## src/rtl/countdown_timer_ar_if.sv

```systemverilog
// Control and status bundle for countdown_timer_ar: load/decrement/mode controls
// in, counter value and expiry flags out.
interface countdown_timer_ar_if #(
  parameter int N  = 8,
  parameter int PW = 4
);
  logic          load;
  logic [N-1:0]  value;
  logic          decr;
  logic          mode;
  logic [PW-1:0] prescale;
  logic          clear;
  logic [N-1:0]  count;
  logic          timeup;
  logic          expired;
  logic          sticky;

  modport master (
    output load, value, decr, mode, prescale, clear,
    input  count, timeup, expired, sticky
  );

  modport slave (
    input  load, value, decr, mode, prescale, clear,
    output count, timeup, expired, sticky
  );
endinterface

```

## src/rtl/countdown_timer_ar.sv

```systemverilog
// Prescaled down-counter with one-shot / auto-reload modes, expiry pulse and a
// sticky expiry flag. Synchronous active-low reset.
//
//   state | meaning
//   IDLE  | count is 0, never expired since the last load/reset
//   RUN   | count > 0, counting down on prescaled ticks
//   DONE  | one-shot expiry reached, count parked at 0
module countdown_timer_ar #(
  parameter int N  = 8,
  parameter int PW = 4
) (
  input  logic               clk,
  input  logic               reset,
  countdown_timer_ar_if.slave bus
);
  typedef enum logic [1:0] {IDLE = 2'd0, RUN = 2'd1, DONE = 2'd2} state_t;

  state_t        state_q, state_d;
  logic [N-1:0]  r_q, r_d;
  logic [N-1:0]  count_q, count_d;
  logic [PW-1:0] p_q, p_d;
  logic          expired_q, expired_d;
  logic          sticky_q, sticky_d;
  logic          tick;
  logic          expire;

  always_ff @(posedge clk) begin
    if (!reset) begin
      state_q   <= IDLE;
      r_q       <= '0;
      count_q   <= '0;
      p_q       <= '0;
      expired_q <= 1'b0;
      sticky_q  <= 1'b0;
    end else begin
      state_q   <= state_d;
      r_q       <= r_d;
      count_q   <= count_d;
      p_q       <= p_d;
      expired_q <= expired_d;
      sticky_q  <= sticky_d;
    end
  end

  always_comb begin
    tick      = (state_q == RUN) && bus.decr && !bus.load && (p_q == bus.prescale);
    expire    = tick && (count_q == N'(1));
    state_d   = state_q;
    r_d       = r_q;
    count_d   = count_q;
    p_d       = p_q;
    expired_d = expire;
    // Expiry wins over a same-cycle clear so the event is never lost.
    sticky_d  = expire | (sticky_q & ~bus.clear);

    if (bus.load) begin
      r_d     = bus.value;
      count_d = bus.value;
      p_d     = '0;
      state_d = (bus.value != '0) ? RUN : IDLE;
    end else begin
      case (state_q)
        RUN: begin
          if (tick) begin
            p_d = '0;
            if (count_q == N'(1)) begin
              if (bus.mode) begin
                count_d = r_q;
              end else begin
                count_d = '0;
                state_d = DONE;
              end
            end else begin
              count_d = count_q - N'(1);
            end
          end else if (bus.decr) begin
            p_d = p_q + PW'(1);
          end
        end
        default: p_d = '0;
      endcase
    end
  end

  assign bus.count   = count_q;
  assign bus.timeup  = (count_q == '0);
  assign bus.expired = expired_q;
  assign bus.sticky  = sticky_q;
endmodule

```

## src/flat_wrapper.sv

```systemverilog
// flat-port wrapper written by rule: the top's interface ports become plain ports
module countdown_timer_ar_flat 
#(
  parameter int N  = 8,
  parameter int PW = 4
)
  (clk, reset, bus_load, bus_value, bus_decr, bus_mode, bus_prescale, bus_clear, bus_count, bus_timeup, bus_expired, bus_sticky);
  countdown_timer_ar_if #(.N(N), .PW(PW)) bus_i ();
  input  logic clk;
  input  logic reset;
  input wire logic [$bits(bus_i.load)-1:0] bus_load;
  input wire logic [$bits(bus_i.value)-1:0] bus_value;
  input wire logic [$bits(bus_i.decr)-1:0] bus_decr;
  input wire logic [$bits(bus_i.mode)-1:0] bus_mode;
  input wire logic [$bits(bus_i.prescale)-1:0] bus_prescale;
  input wire logic [$bits(bus_i.clear)-1:0] bus_clear;
  output wire logic [$bits(bus_i.count)-1:0] bus_count;
  output wire logic [$bits(bus_i.timeup)-1:0] bus_timeup;
  output wire logic [$bits(bus_i.expired)-1:0] bus_expired;
  output wire logic [$bits(bus_i.sticky)-1:0] bus_sticky;
  assign bus_i.load = bus_load;
  assign bus_i.value = bus_value;
  assign bus_i.decr = bus_decr;
  assign bus_i.mode = bus_mode;
  assign bus_i.prescale = bus_prescale;
  assign bus_i.clear = bus_clear;
  assign bus_count = bus_i.count;
  assign bus_timeup = bus_i.timeup;
  assign bus_expired = bus_i.expired;
  assign bus_sticky = bus_i.sticky;
  countdown_timer_ar #(.N(N), .PW(PW)) u_core (.clk(clk), .reset(reset), .bus(bus_i));
endmodule
```

## config.mk

```make
export PLATFORM = asap7
export DESIGN_NAME = countdown_timer_ar_flat
export DESIGN_NICKNAME = d
export VERILOG_FILES = /design/src/rtl/countdown_timer_ar_if.sv /design/src/rtl/countdown_timer_ar.sv /design/src/flat_wrapper.sv
export SDC_FILE = /design/constraint.sdc
export NUM_CORES = 1
export LEC_CHECK = 0
export BUFFER_PORTS_ARGS = -buffer_cell BUFx2_ASAP7_75t_R
export CORE_ASPECT_RATIO = 1.25
export CORE_MARGIN = 1
export CORE_UTILIZATION = 55
export CORNER = BC
export DETAILED_ROUTE_END_ITERATION = 16
export GPL_TIMING_DRIVEN = 0
export PLACE_DENSITY = 0.85
export SETUP_SLACK_MARGIN = 15.0
export SLEW_MARGIN = 10
export SYNTH_ARGS = -nofsm -noshare
export SYNTH_HDL_FRONTEND = slang
export SYNTH_SLANG_ARGS = --single-unit
```

## constraint.sdc

```tcl
# times in ps, capacitances in fF
create_clock -name clk -period 266 [get_ports clk]
set_input_delay 13.3 -clock clk [delete_from_list [all_inputs] [get_ports clk]]
set_output_delay 13.3 -clock clk [all_outputs]
set_load 2 [all_outputs]
```

==> summary.txt, run 1 <==
Status
  • Status: finished, final reports clean

Floorplan
  • Initial Util: 56.7%
  • Core ar.: 34.3 µm²
  • Die width: between 7 and 8 µm
  • Row cnt: 24
  • Chip Height: around 8.6 µm
  • DIE AREA: 63.3 µm²
  • Top Ports: 29

Yosys
  • Ys Warns: 1
  • Ys async rst share: 0%
  • Post-Syn Area per Cell: 0.128 µm²
  • Synth Register Bits: 24
  • Yosys top cell by area: DFFHQNx1
  • Synth top area share: 36.0%
  • Seq/Total Area, Yosys: between 30% and 40%
  • Mapped Nets: 170
  • Mapped cell area: 19.5 µm²
  • Dominant cells by area after synthesis: DFFHQNx1 (36%), OA21x2 (10%), XNOR2x2 (4.9%), INVx1 (4.7%), AOI21x1 (3.6%)
  • Distinct cell type count of the synthesized netlist: 27
  • Synthesized instance count: 152
  • Top cells by count, synth: DFFHQNx1 (24), INVx1 (21), OA21x2 (20)
  • Count leader, synth: DFFHQNx1
  • Main flop type after synthesis: DFFHQNx1

STA
  • Slew headroom: 87.3%
  • F_max: 4970 MHz
  • RSZ-0062 raised after global routing: false
  • Final hold violations: 0
  • Setup_tns: 0 ps
  • Crit share post-route: 75.7%
  • Final setup skew: about 3.5 ps
  • Fin crit period: 201 ps
  • Slew @ Worst Pin: 40.7 ps
  • Endpoints failing setup: 0
  • Max Slew Vio Count: 0

Routing
  • Detailed Routing Iterations Pass 1: 2
  • DR DRC count: 0
  • Via Count: 1544
  • Drt first-iter violations: 61
  • DR vias/cell: between 6 and 7
  • WL/cell: 1.60 µm
  • ANT nets after route: 0
  • WL final: 381 µm

Layout
  • Diode count: 0
  • Utilization after layout: 69.0%
  • Layout Nets: 209
  • Share of layout cells above drive strength 1: between 40% and 50%
  • P&R area growth vs syn: 21.7%

Setup path
  • Slowest cell on crit path: DFFHQNx1
  • CP required: around 300 ps
  • Crit-path leading delay family: compound AO/OA/AOI/OAI gates
  • CP Buf/Inv Count: 1
  • Startpoint Class: register
  • R2r startpoint: u_core.p_q[2]
  • Critical path type: register to register
  • CP max stage delay: 54 ps
  • Reg2Reg Setup Slack: 65 ps
  • FF-to-FF End: u_core.bus.count[4]
  • Worst path cell trace: XNOR2x1 -> OR5x1 -> OA21x2 -> BUFx6f -> AOI21x1 -> AO32x2
  • Worst Setup End Kind: register
  • Worst reg-to-reg path cell count: 6
  • CP startpoint: u_core.p_q[2]
  • Crit-path max FO: 10
  • Crit path DAT: between 200 and 250 ps

Power and ir drop
  • Sw power: 90.5 µW
  • Fraction of power consumed by sequential logic: 48.9%
  • Pleak: 13.7 nW
  • Pwr Density: about 13000 mW/mm²
  • Pint: 217 µW
  • Net Sw Frac: 29.4%
  • Clock Power Share: 22.1%
  • IR drop worst, VDD: about 4500 µV
  • Comb power frac: 28.9%

Global route
  • Total grt overflow: 0
  • Largest net degree at the start of global routing: 14
  • Vias in the first global route: about 1500
  • Tot GR Track Use: 7.99%
  • First-pass GRT wire length: 644 µm

Clock tree
  • CTS Buffer Depth: 2
  • Reg clk slew, reported paths: 31 ps
  • Root Buffer: BUFx2
  • CTS H-tree lvls: 1
  • Post-CTS sizing: 0
  • CTS tree: done
  • Clock Latency Late Sink: 38 ps
  • Hold_buf cts: 7
  • Setup Fix Bufs, Post-CTS: 0
  • Clk sink count: 24
  • Cts bufs inserted: 3

Worst hold path
  • Worst hold start: bus_value[3]
  • Hold endpoint: u_core.r_q[3]
  • Hold path cells: 3
  • Hold Path Class: input pin to register

Place
  • PortBufs: 27
  • Detailed placement HPWL: 301 µm
  • Gpl congestion: 0.493

Flow run
  • Max-cap viol count: 0
[per-stage QoR]
step                hold slack, ps  total power, mW  area [µm²]  setup WS [ps]  instances
global placement              32.2            0.241        22.8           67.9        227
finish                        1.55            0.307        23.7           64.7        238
global route                  1.03            0.314        23.7           59.1        238
CTS                           1.65            0.307        23.7           66.5        238
floorplan                     18.4            0.223        19.4           74.2        152
detailed placement            32.3            0.242        22.8           65.7        227
[area by class of cell]
cell class / instances / area [µm²]
tap: 48 / 1.40
fill: 183 / 10.6
buffer: 9 / 0.758
timing repair buffer: 34 / 2.48
inverter: 22 / 0.977
clock buffer: 4 / 0.335
sequential: 24 / 7.00
multi-input combinational: 97 / 10.7
[routing by layer]
layer  global-route usage, %  vias up  wire length (µm)
M1                         -      603                 -
M2                      15.5      831               129
M3                      17.0       85               202
M5                      3.98        0                22
M4                      2.12       25                28
M7                         0        -                 0
M6                         0        0                 0
[state kept, by name, indices dropped and copies added (netlist names)]
| register | count |
|---|---|
| u_core.state_q | 2 |
| u_core.bus.sticky | 1 |
| u_core.bus.expired | 1 |
| u_core.bus.count | 8 |
| u_core.p_q | 4 |
| u_core.r_q | 8 |
[worst min-delay path: stages]
cell and delay [ps]:
BUFx2 10, BUFx2 13, OA21x2 16
[worst max path at each step]
stage | cells after the start | slack [ps] | endpoint
5_1_grt | 6 | 59 | u_core.bus.count[4]
2_1_floorplan | 6 | 74 | u_core.bus.count[4]
3_5_place_dp | 6 | 66 | u_core.bus.count[4]
4_1_cts | 6 | 66 | u_core.bus.count[4]
6_report | 6 | 65 | u_core.bus.count[4]
3_3_place_gp | 6 | 68 | u_core.bus.count[4]
[power by group through the flow]
stage               clock network [mW]  logic (mW)  registers (mW)
finish                          0.0681      0.0889           0.150
floorplan                            0      0.0678           0.155
global route                    0.0708      0.0920           0.151
global placement                     0      0.0852           0.155
CTS                             0.0679      0.0887           0.150
detailed placement                   0      0.0860           0.155
[placed cells by master (no fill, tap or decap), drive strengths merged]
cell    instances
AND2            7
AND3            6
AND4            4
AND5            1
AO21            4
AO32            7
AOI21           6
AOI211          3
BUF            47
DFFHQN         24
INV            22
NAND2           2
NOR2            7
OA21           20
OA211           5
OAI21           2
OR2             3
OR3             5
OR4             4
OR5             2
XNOR2           8
XOR2            1
[kinds of logic (layout without fill, tap and decap cells)]
| group | Yosys count | after routing | synth area share [%] |
|---|---|---|---|
| AO/OA/AOI/OAI | 47 | 47 | 27.1 |
| AND/OR/NAND/NOR | 41 | 41 | 20.4 |
| buffers and inverters | 31 | 69 | 8.92 |
| flip-flops | 24 | 24 | 36.0 |
| XOR/XNOR | 9 | 9 | 7.57 |
Power figures use the tool's default switching activity.
==> run 2: changes to the inputs <==
ABC_AREA = 1   (was not set)
PLACE_DENSITY = 0.84   (was 0.85)
clock period = 210 ps   (was 266 ps; I/O delays follow)
==> summary.txt, run 2 <==
Status
  • Status: finished, final reports clean (unchanged)

Clock tree
  • CTS tree: done (unchanged)
  • Clock Latency Late Sink: 36 ps (was 38 ps)
  • Root Buffer: BUFx2 (unchanged)
  • Clk sink count: 24 (unchanged)
  • Cts bufs inserted: 3 (unchanged)
  • CTS Buffer Depth: 2 (unchanged)
  • CTS H-tree lvls: 1 (unchanged)
  • Reg clk slew, reported paths: 28 ps (was 31 ps)

Yosys
  • Synth Register Bits: 24 (unchanged)
  • Ys Warns: 1 (unchanged)
  • Count leader, synth: NOR2x1 (was DFFHQNx1)
  • Synth top area share: 28.8% (was 36.0%)
  • Seq/Total Area, Yosys: 28.8% (was 36.0%)
  • Post-Syn Area per Cell: 0.123 µm² (was 0.128 µm²)
  • Mapped cell area: 24.3 µm² (was 19.5 µm²)
  • Main flop type after synthesis: DFFHQNx1 (unchanged)
  • Dominant cells by area after synthesis: DFFHQNx1 (29%), NOR2x1 (12%), NAND2x1 (7.9%), XOR2x2 (7.3%), NOR2x2 (6.0%) (was DFFHQNx1 (36%), OA21x2 (10%), XNOR2x2 (4.9%), INVx1 (4.7%), AOI21x1 (3.6%))
  • Xor and xnor fraction of the mapped netlist area: 7.98% (was 7.57%)
  • Top cells by count, synth: NOR2x1 (32), INVx1 (31), DFFHQNx1 (24) (was DFFHQNx1 (24), INVx1 (21), OA21x2 (20))
  • Synthesized instance count: 198 (was 152)
  • Compound-gate portion of the synthesized area: 16.4% (was 27.1%)
  • Ys async rst share: 0% (unchanged)
  • Largest family of logic cells by synthesized area: simple AND/OR/NAND/NOR gates (was compound AO/OA/AOI/OAI gates)
  • Distinct cell type count of the synthesized netlist: 26 (was 27)
  • Simple-gate share of the synthesized area: 36.1% (was 20.4%)
  • Mapped Nets: 216 (was 170)
  • Yosys top cell by area: DFFHQNx1 (unchanged)
  • Adder-cell share of the synthesized area: 0% (unchanged)

Place
  • Setup WS pre-CTS: 24.8 ps (was 65.7 ps)
  • Gpl congestion: 0.492 (was 0.493)
  • Detailed placement HPWL: 291 µm (was 301 µm)
  • PortBufs: 27 (unchanged)

Routing
  • WL/cell: 1.19 µm (was 1.60 µm)
  • ANT nets after route: 0 (unchanged)
  • WL final: 342 µm (was 381 µm)
  • Via Count: 1512 (was 1544)
  • DR vias/cell: 5.27 (was 6.49)
  • M3 WL: 177 µm (was 202 µm)
  • DR WL M4: 29 µm (was 28 µm)
  • M2 wire length: 124 µm (was 129 µm)
  • DR DRC count: 0 (unchanged)
  • Detailed Routing Iterations Pass 1: 2 (unchanged)
  • Drt first-iter violations: 16 (was 61)

Layout
  • Utilization after layout: 66.4% (was 69.0%)
  • Fill cells: 266 (was 183)
  • Share of layout cells above drive strength 1: 37.8% (was 48.9%)
  • P&R area growth vs syn: 17.3% (was 21.7%)
  • Commonest non-fill, non-tap cells in the layout: BUFx2 (36), INVx1 (31), NOR2x1 (31) (was BUFx2 (43), DFFHQNx1 (24), INVx1 (21))
  • Most common cell after layout, fill and taps aside: BUFx2 (unchanged)
  • Layout Nets: 253 (was 209)
  • Diode count: 0 (unchanged)

Flow run
  • Max-cap viol count: 0 (unchanged)

Power and ir drop
  • Pwr Density: 13700 mW/mm² (was 13000 mW/mm²)
  • Power, Total: 392 µW (was 307 µW)
  • Pleak: 16.9 nW (was 13.7 nW)
  • IR drop worst, VDD: 6770 µV (was 4510 µV)

Floorplan
  • DIE AREA: 74.9 µm² (was 63.3 µm²)
  • Die width: 7.94 µm (was 7.32 µm)
  • Top Ports: 29 (unchanged)
  • Core ar.: 42.9 µm² (was 34.3 µm²)
  • Initial Util: 56.6% (was 56.7%)
  • Chip Height: 9.43 µm (was 8.65 µm)
  • Row cnt: 27 (was 24)

STA
  • Setup WS post-layout: 23.3 ps (was 64.7 ps)
  • Fin crit period: 187 ps (was 201 ps)
  • RSZ-0062 raised after global routing: false (unchanged)
  • F_max: 5360 MHz (was 4970 MHz)
  • Endpoints failing setup: 0 (unchanged)
  • Final setup skew: 3.24 ps (was 3.46 ps)
  • Final hold violations: 0 (unchanged)
  • Setup_tns: 0 ps (unchanged)
  • Slew headroom: 79.7% (was 87.3%)
  • Max Slew Vio Count: 0 (unchanged)
  • Crit share post-route: 88.9% (was 75.7%)
  • Slew @ Worst Pin: 65.1 ps (was 40.7 ps)

Setup path
  • CP required: 238 ps (was 296 ps)
  • Crit-path max FO: 9 (was 10)
  • Crit path DAT: 214 ps (was 231 ps)
  • CP Buf/Inv Count: 2 (was 1)
  • Critical path type: register to register (unchanged)
  • CP max stage delay: 54 ps (about the same)
  • Most frequent cell on the critical path: NOR2x2
  • Crit-path leading delay family: simple AND/OR/NAND/NOR gates (was compound AO/OA/AOI/OAI gates)
  • Worst path cell trace: NAND2x2 -> NOR2x2 -> INVx2 -> NOR2x2 -> NAND3x2 -> OAI21x1 -> BUFx2 -> AOI21x1 (was XNOR2x1 -> OR5x1 -> OA21x2 -> BUFx6f -> AOI21x1 -> AO32x2)
  • Worst Setup End Kind: register (unchanged)
  • Slowest cell on crit path: DFFHQNx1 (unchanged)
  • Startpoint Class: register (unchanged)

Global route
  • Total grt overflow: 0 (unchanged)
  • Vias in the first global route: 1527 (was 1534)
  • Tot GR Track Use: 6.29% (was 7.99%)
  • First-pass GRT wire length: 605 µm (was 644 µm)
  • Largest net degree at the start of global routing: 13 (was 14)

Worst hold path
  • Hold Path Class: input pin to register (unchanged)
run 2: cell count changes after synthesis, sizes merged, moves of 7 or more:
cell	change
AO32	-7
NOR2	+35
XNOR2	-8
INV	+16
AO22	+8
OA21	-19
XOR2	+11
NAND2	+24
OAI21	+10
run 2: tightest hold or removal path, cell delays in order:
cell,delay [ps]
BUFx2,11
AND2x2,13
AO22x1,15
run 2: logic make-up after synthesis:
family / count (synthesis)
buf+inv: 43
compound gates: 34
flops: 24
simple gates: 85
xor+xnor: 12
run 2: power breakdown:
part	switching (mW)	internal [mW]	total [mW]	leakage, nW
combinational	0.0719	0.0585	0.130	12.9
clock	0.0512	0.0197	0.0709	0.130
sequential	0.00903	0.181	0.190	3.93
total	0.132	0.260	0.392	16.9
run 2: path summary, 6_finish.rpt:
kind / from / to / slack, ps / cells after the start
max: u_core.bus.count[4] / u_core.state_q[0] / 23 / 8
min: bus_value[5] / u_core.r_q[5] / 0.6 / 3
max reg2reg: u_core.bus.count[4] / u_core.state_q[0] / 23 / 8
min reg2reg: u_core.r_q[7] / u_core.r_q[7] / 47 / 2
run 2: area by class of cell:
cell class	instances	area, µm²	area share (%)
Tap cell	54	1.57	5.53
Inverter	38	1.81	6.35
Sequential cell	24	7.01	24.6
Multi-Input combinational cell	131	14.7	51.7
Clock buffer	3	0.219	0.768
Timing Repair Buffer	32	2.33	8.19
Buffer	5	0.802	2.81
run 2: repair_timing:
| action | 4_1_cts | 5_1_grt |
|---|---|---|
| hold buffers | 4 | 1 |
| gates cloned | 0 | 0 |
| setup endpoints to repair | 1 | 1 |
| gates resized for setup | 1 | 1 |
| setup buffers | 0 | 0 |
| hold endpoints to repair | 10 | 1 |
run 2: through the flow:
stage	hold WS [ps]	instances	instance area [µm²]
finish	0.563	287	28.5
global route	0.101	287	28.5
CTS	0.415	286	28.4
detailed placement	31.4	279	27.8
global placement	30.5	279	27.8
floorplan	14.7	198	24.3
run 2: routing by layer:
metal	track usage, %	part of all wire (%)	vias to the layer above
M1	-	-	667
M2	12.4	36	773
M3	13.7	52	56
M4	2.56	8.5	16
M5	1.64	2.9	0
M6	0	0	0
M7	0	0	-
==> run 3: changes to the inputs <==
CAP_MARGIN = 25   (was not set)
HOLD_SLACK_MARGIN = 5.0   (was not set)
==> summary.txt, run 3 (synthesized netlist as in run 2, its figures left out) <==
Setup path
  • Worst reg-to-reg path cell count: 8 (unchanged)
  • Reg2Reg Setup Slack: 24 ps (was 23 ps)
  • Crit-path max FO: 9 (unchanged)
  • R2r startpoint: u_core.bus.count[4] (unchanged)
  • Worst Setup End Kind: register (unchanged)
  • FF-to-FF End: u_core.state_q[0] (unchanged)
  • CP required: 238 ps (about the same)
  • Crit path DAT: 214 ps (about the same)
  • Critical Path End: u_core.state_q[0] (unchanged)
  • Critical path type: register to register (unchanged)
  • Startpoint Class: register (unchanged)
  • CP startpoint: u_core.bus.count[4] (unchanged)

Routing
  • WL final: 357 µm (was 342 µm)
  • ANT nets after route: 0 (unchanged)
  • Via Count: 1564 (was 1512)
  • DR DRC count: 0 (unchanged)
  • DR vias/cell: 5.25 (was 5.27)
  • WL/cell: 1.20 µm (was 1.19 µm)
  • Detailed Routing Iterations Pass 1: 2 (unchanged)
  • Drt first-iter violations: 20 (was 16)

Power and ir drop
  • Sw power: 133 µW (was 132 µW)
  • Pwr Density: 13500 mW/mm² (was 13700 mW/mm²)
  • Pint: 263 µW (was 260 µW)
  • Net Sw Frac: 33.7% (about the same)
  • Pleak: 17.4 nW (was 16.9 nW)
  • IR drop worst, VDD: 6830 µV (was 6770 µV)
  • Clock Power Share: 17.9% (was 18.1%)
  • Comb power frac: 34.0% (was 33.3%)
  • Fraction of power consumed by sequential logic: 48.0% (was 48.6%)

Global route
  • Most crowded layer after global routing: M3 (unchanged)
  • Vias in the first global route: 1592 (was 1527)
  • Total grt overflow: 0 (unchanged)
  • M3 Track Usage GR: 14.5% (was 13.7%)
  • First-pass GRT wire length: 635 µm (was 605 µm)
  • Grt M2 use: 13.0% (was 12.4%)
  • M4 usage: 2.44% (was 2.56%)
  • Largest net degree at the start of global routing: 13 (unchanged)
  • Tot GR Track Use: 6.59% (was 6.29%)

Layout
  • Fill cells: 257 (was 266)
  • P&R area growth vs syn: 20.6% (was 17.3%)
  • Share of layout cells above drive strength 1: 40.6% (was 37.8%)
  • Utilization after layout: 68.3% (was 66.4%)
  • Diode count: 0 (unchanged)
  • Most common cell after layout, fill and taps aside: BUFx2 (unchanged)
  • Layout Nets: 264 (was 253)
  • Commonest non-fill, non-tap cells in the layout: BUFx2 (47), INVx1 (31), NOR2x1 (31) (was BUFx2 (36), INVx1 (31), NOR2x1 (31))

Clock tree
  • Root Buffer: BUFx2 (unchanged)
  • Cts bufs inserted: 3 (unchanged)
  • Clock Latency Late Sink: 36 ps (about the same)
  • Reg clk slew, reported paths: 28 ps (about the same)
  • Clk sink count: 24 (unchanged)
  • CTS Buffer Depth: 2 (unchanged)
  • CTS tree: done (unchanged)
  • CTS H-tree lvls: 1 (unchanged)

STA
  • RSZ-0062 raised after global routing: false (unchanged)
  • Fin crit period: 186 ps (was 187 ps)
  • Final hold violations: 0 (unchanged)
  • Slew @ Worst Pin: 65.2 ps (was 65.1 ps)
  • Max Slew Vio Count: 0 (unchanged)
  • Slew headroom: 79.6% (was 79.7%)
  • Crit share post-route: 88.8% (was 88.9%)
  • Setup_tns: 0 ps (unchanged)
  • Final setup skew: 3.16 ps (was 3.24 ps)
  • Endpoints failing setup: 0 (unchanged)
  • F_max: 5360 MHz (about the same)

Floorplan
  • Initial Util: 56.6% (unchanged)
  • Chip Height: 9.43 µm (unchanged)
  • Core ar.: 42.9 µm² (unchanged)
  • DIE AREA: 74.9 µm² (unchanged)
  • Top Ports: 29 (unchanged)
  • Row cnt: 27 (unchanged)
  • Die width: 7.94 µm (unchanged)

Place
  • Detailed placement HPWL: 291 µm (unchanged)
  • Gpl congestion: 0.492 (unchanged)
  • PortBufs: 27 (unchanged)

Worst hold path
  • Worst hold start: reset (was bus_value[5])
  • Hold Path Class: input pin to register (unchanged)

Flow run
  • Max-cap viol count: 0 (unchanged)

Status
  • Status: finished, final reports clean (unchanged)
[run 3: cell types whose count changed in the layout (fill, tap and decap cells not counted)]
cell   delta
BUFx2    +11
[run 3: per-stage QoR]
step                      hold slack (ps)  area, µm²  power, mW  std cells  setup slack, ps
final                                5.01       29.3      0.396        298             23.6
after global routing                 5.26       29.3      0.409        298             15.7
after detailed placement             31.4       27.8      0.325        279             24.8
after global placement               30.5       27.8      0.324        279             26.1
after CTS                            5.25       29.2      0.396        297             17.4
after floorplan                      14.7       24.3      0.303        198             34.1
[run 3: worst min path at each step]
stage,cells past startpoint,to,slack (ps)
after global routing,3,u_core.r_q[2],5
after CTS,3,u_core.r_q[2],5
after floorplan,2,u_core.state_q[0],15
after detailed placement,3,u_core.bus.sticky,31
final,3,u_core.r_q[4],5
after global placement,3,u_core.bus.sticky,31
[run 3: repair_timing]
action | in CTS | in global routing
setup endpoints to repair | 1 | 1
hold endpoints to repair | 13 | 1
setup buffers | 0 | 0
hold buffers | 15 | 1
gates resized for setup | 1 | 1
[run 3: layout make-up]
cell class,count,area [µm²],share of cell area (%)
Multi-Input combinational cell,131,14.7,50.3
Sequential cell,24,7.01,23.9
Timing Repair Buffer,43,3.13,10.7
Inverter,38,1.81,6.17
Tap cell,54,1.57,5.38
Buffer,5,0.802,2.74
Clock buffer,3,0.219,0.747
[run 3: power groups by stage]
stage | sequential, mW | clock (mW) | combinational, mW
CTS | 0.190 | 0.0715 | 0.134
finish | 0.190 | 0.0711 | 0.135
detailed placement | 0.197 | 0 | 0.128
global placement | 0.197 | 0 | 0.127
floorplan | 0.196 | 0 | 0.106
global route | 0.191 | 0.0759 | 0.142
[run 3: worst max-delay path, stage by stage (launching register included)]
cell	delay, ps
DFFHQNx1	54
NAND2x2	21
NOR2x2	12
INVx2	8
NOR2x2	20
NAND3x2	27
OAI21x1	9
BUFx2	15
AOI21x1	8
[run 3: layer usage]
metal	wire length, µm	share of wire (%)
M2	135	38
M3	184	52
M4	26	7.3
M5	11	3.1
M6	0	0
M7	0	0
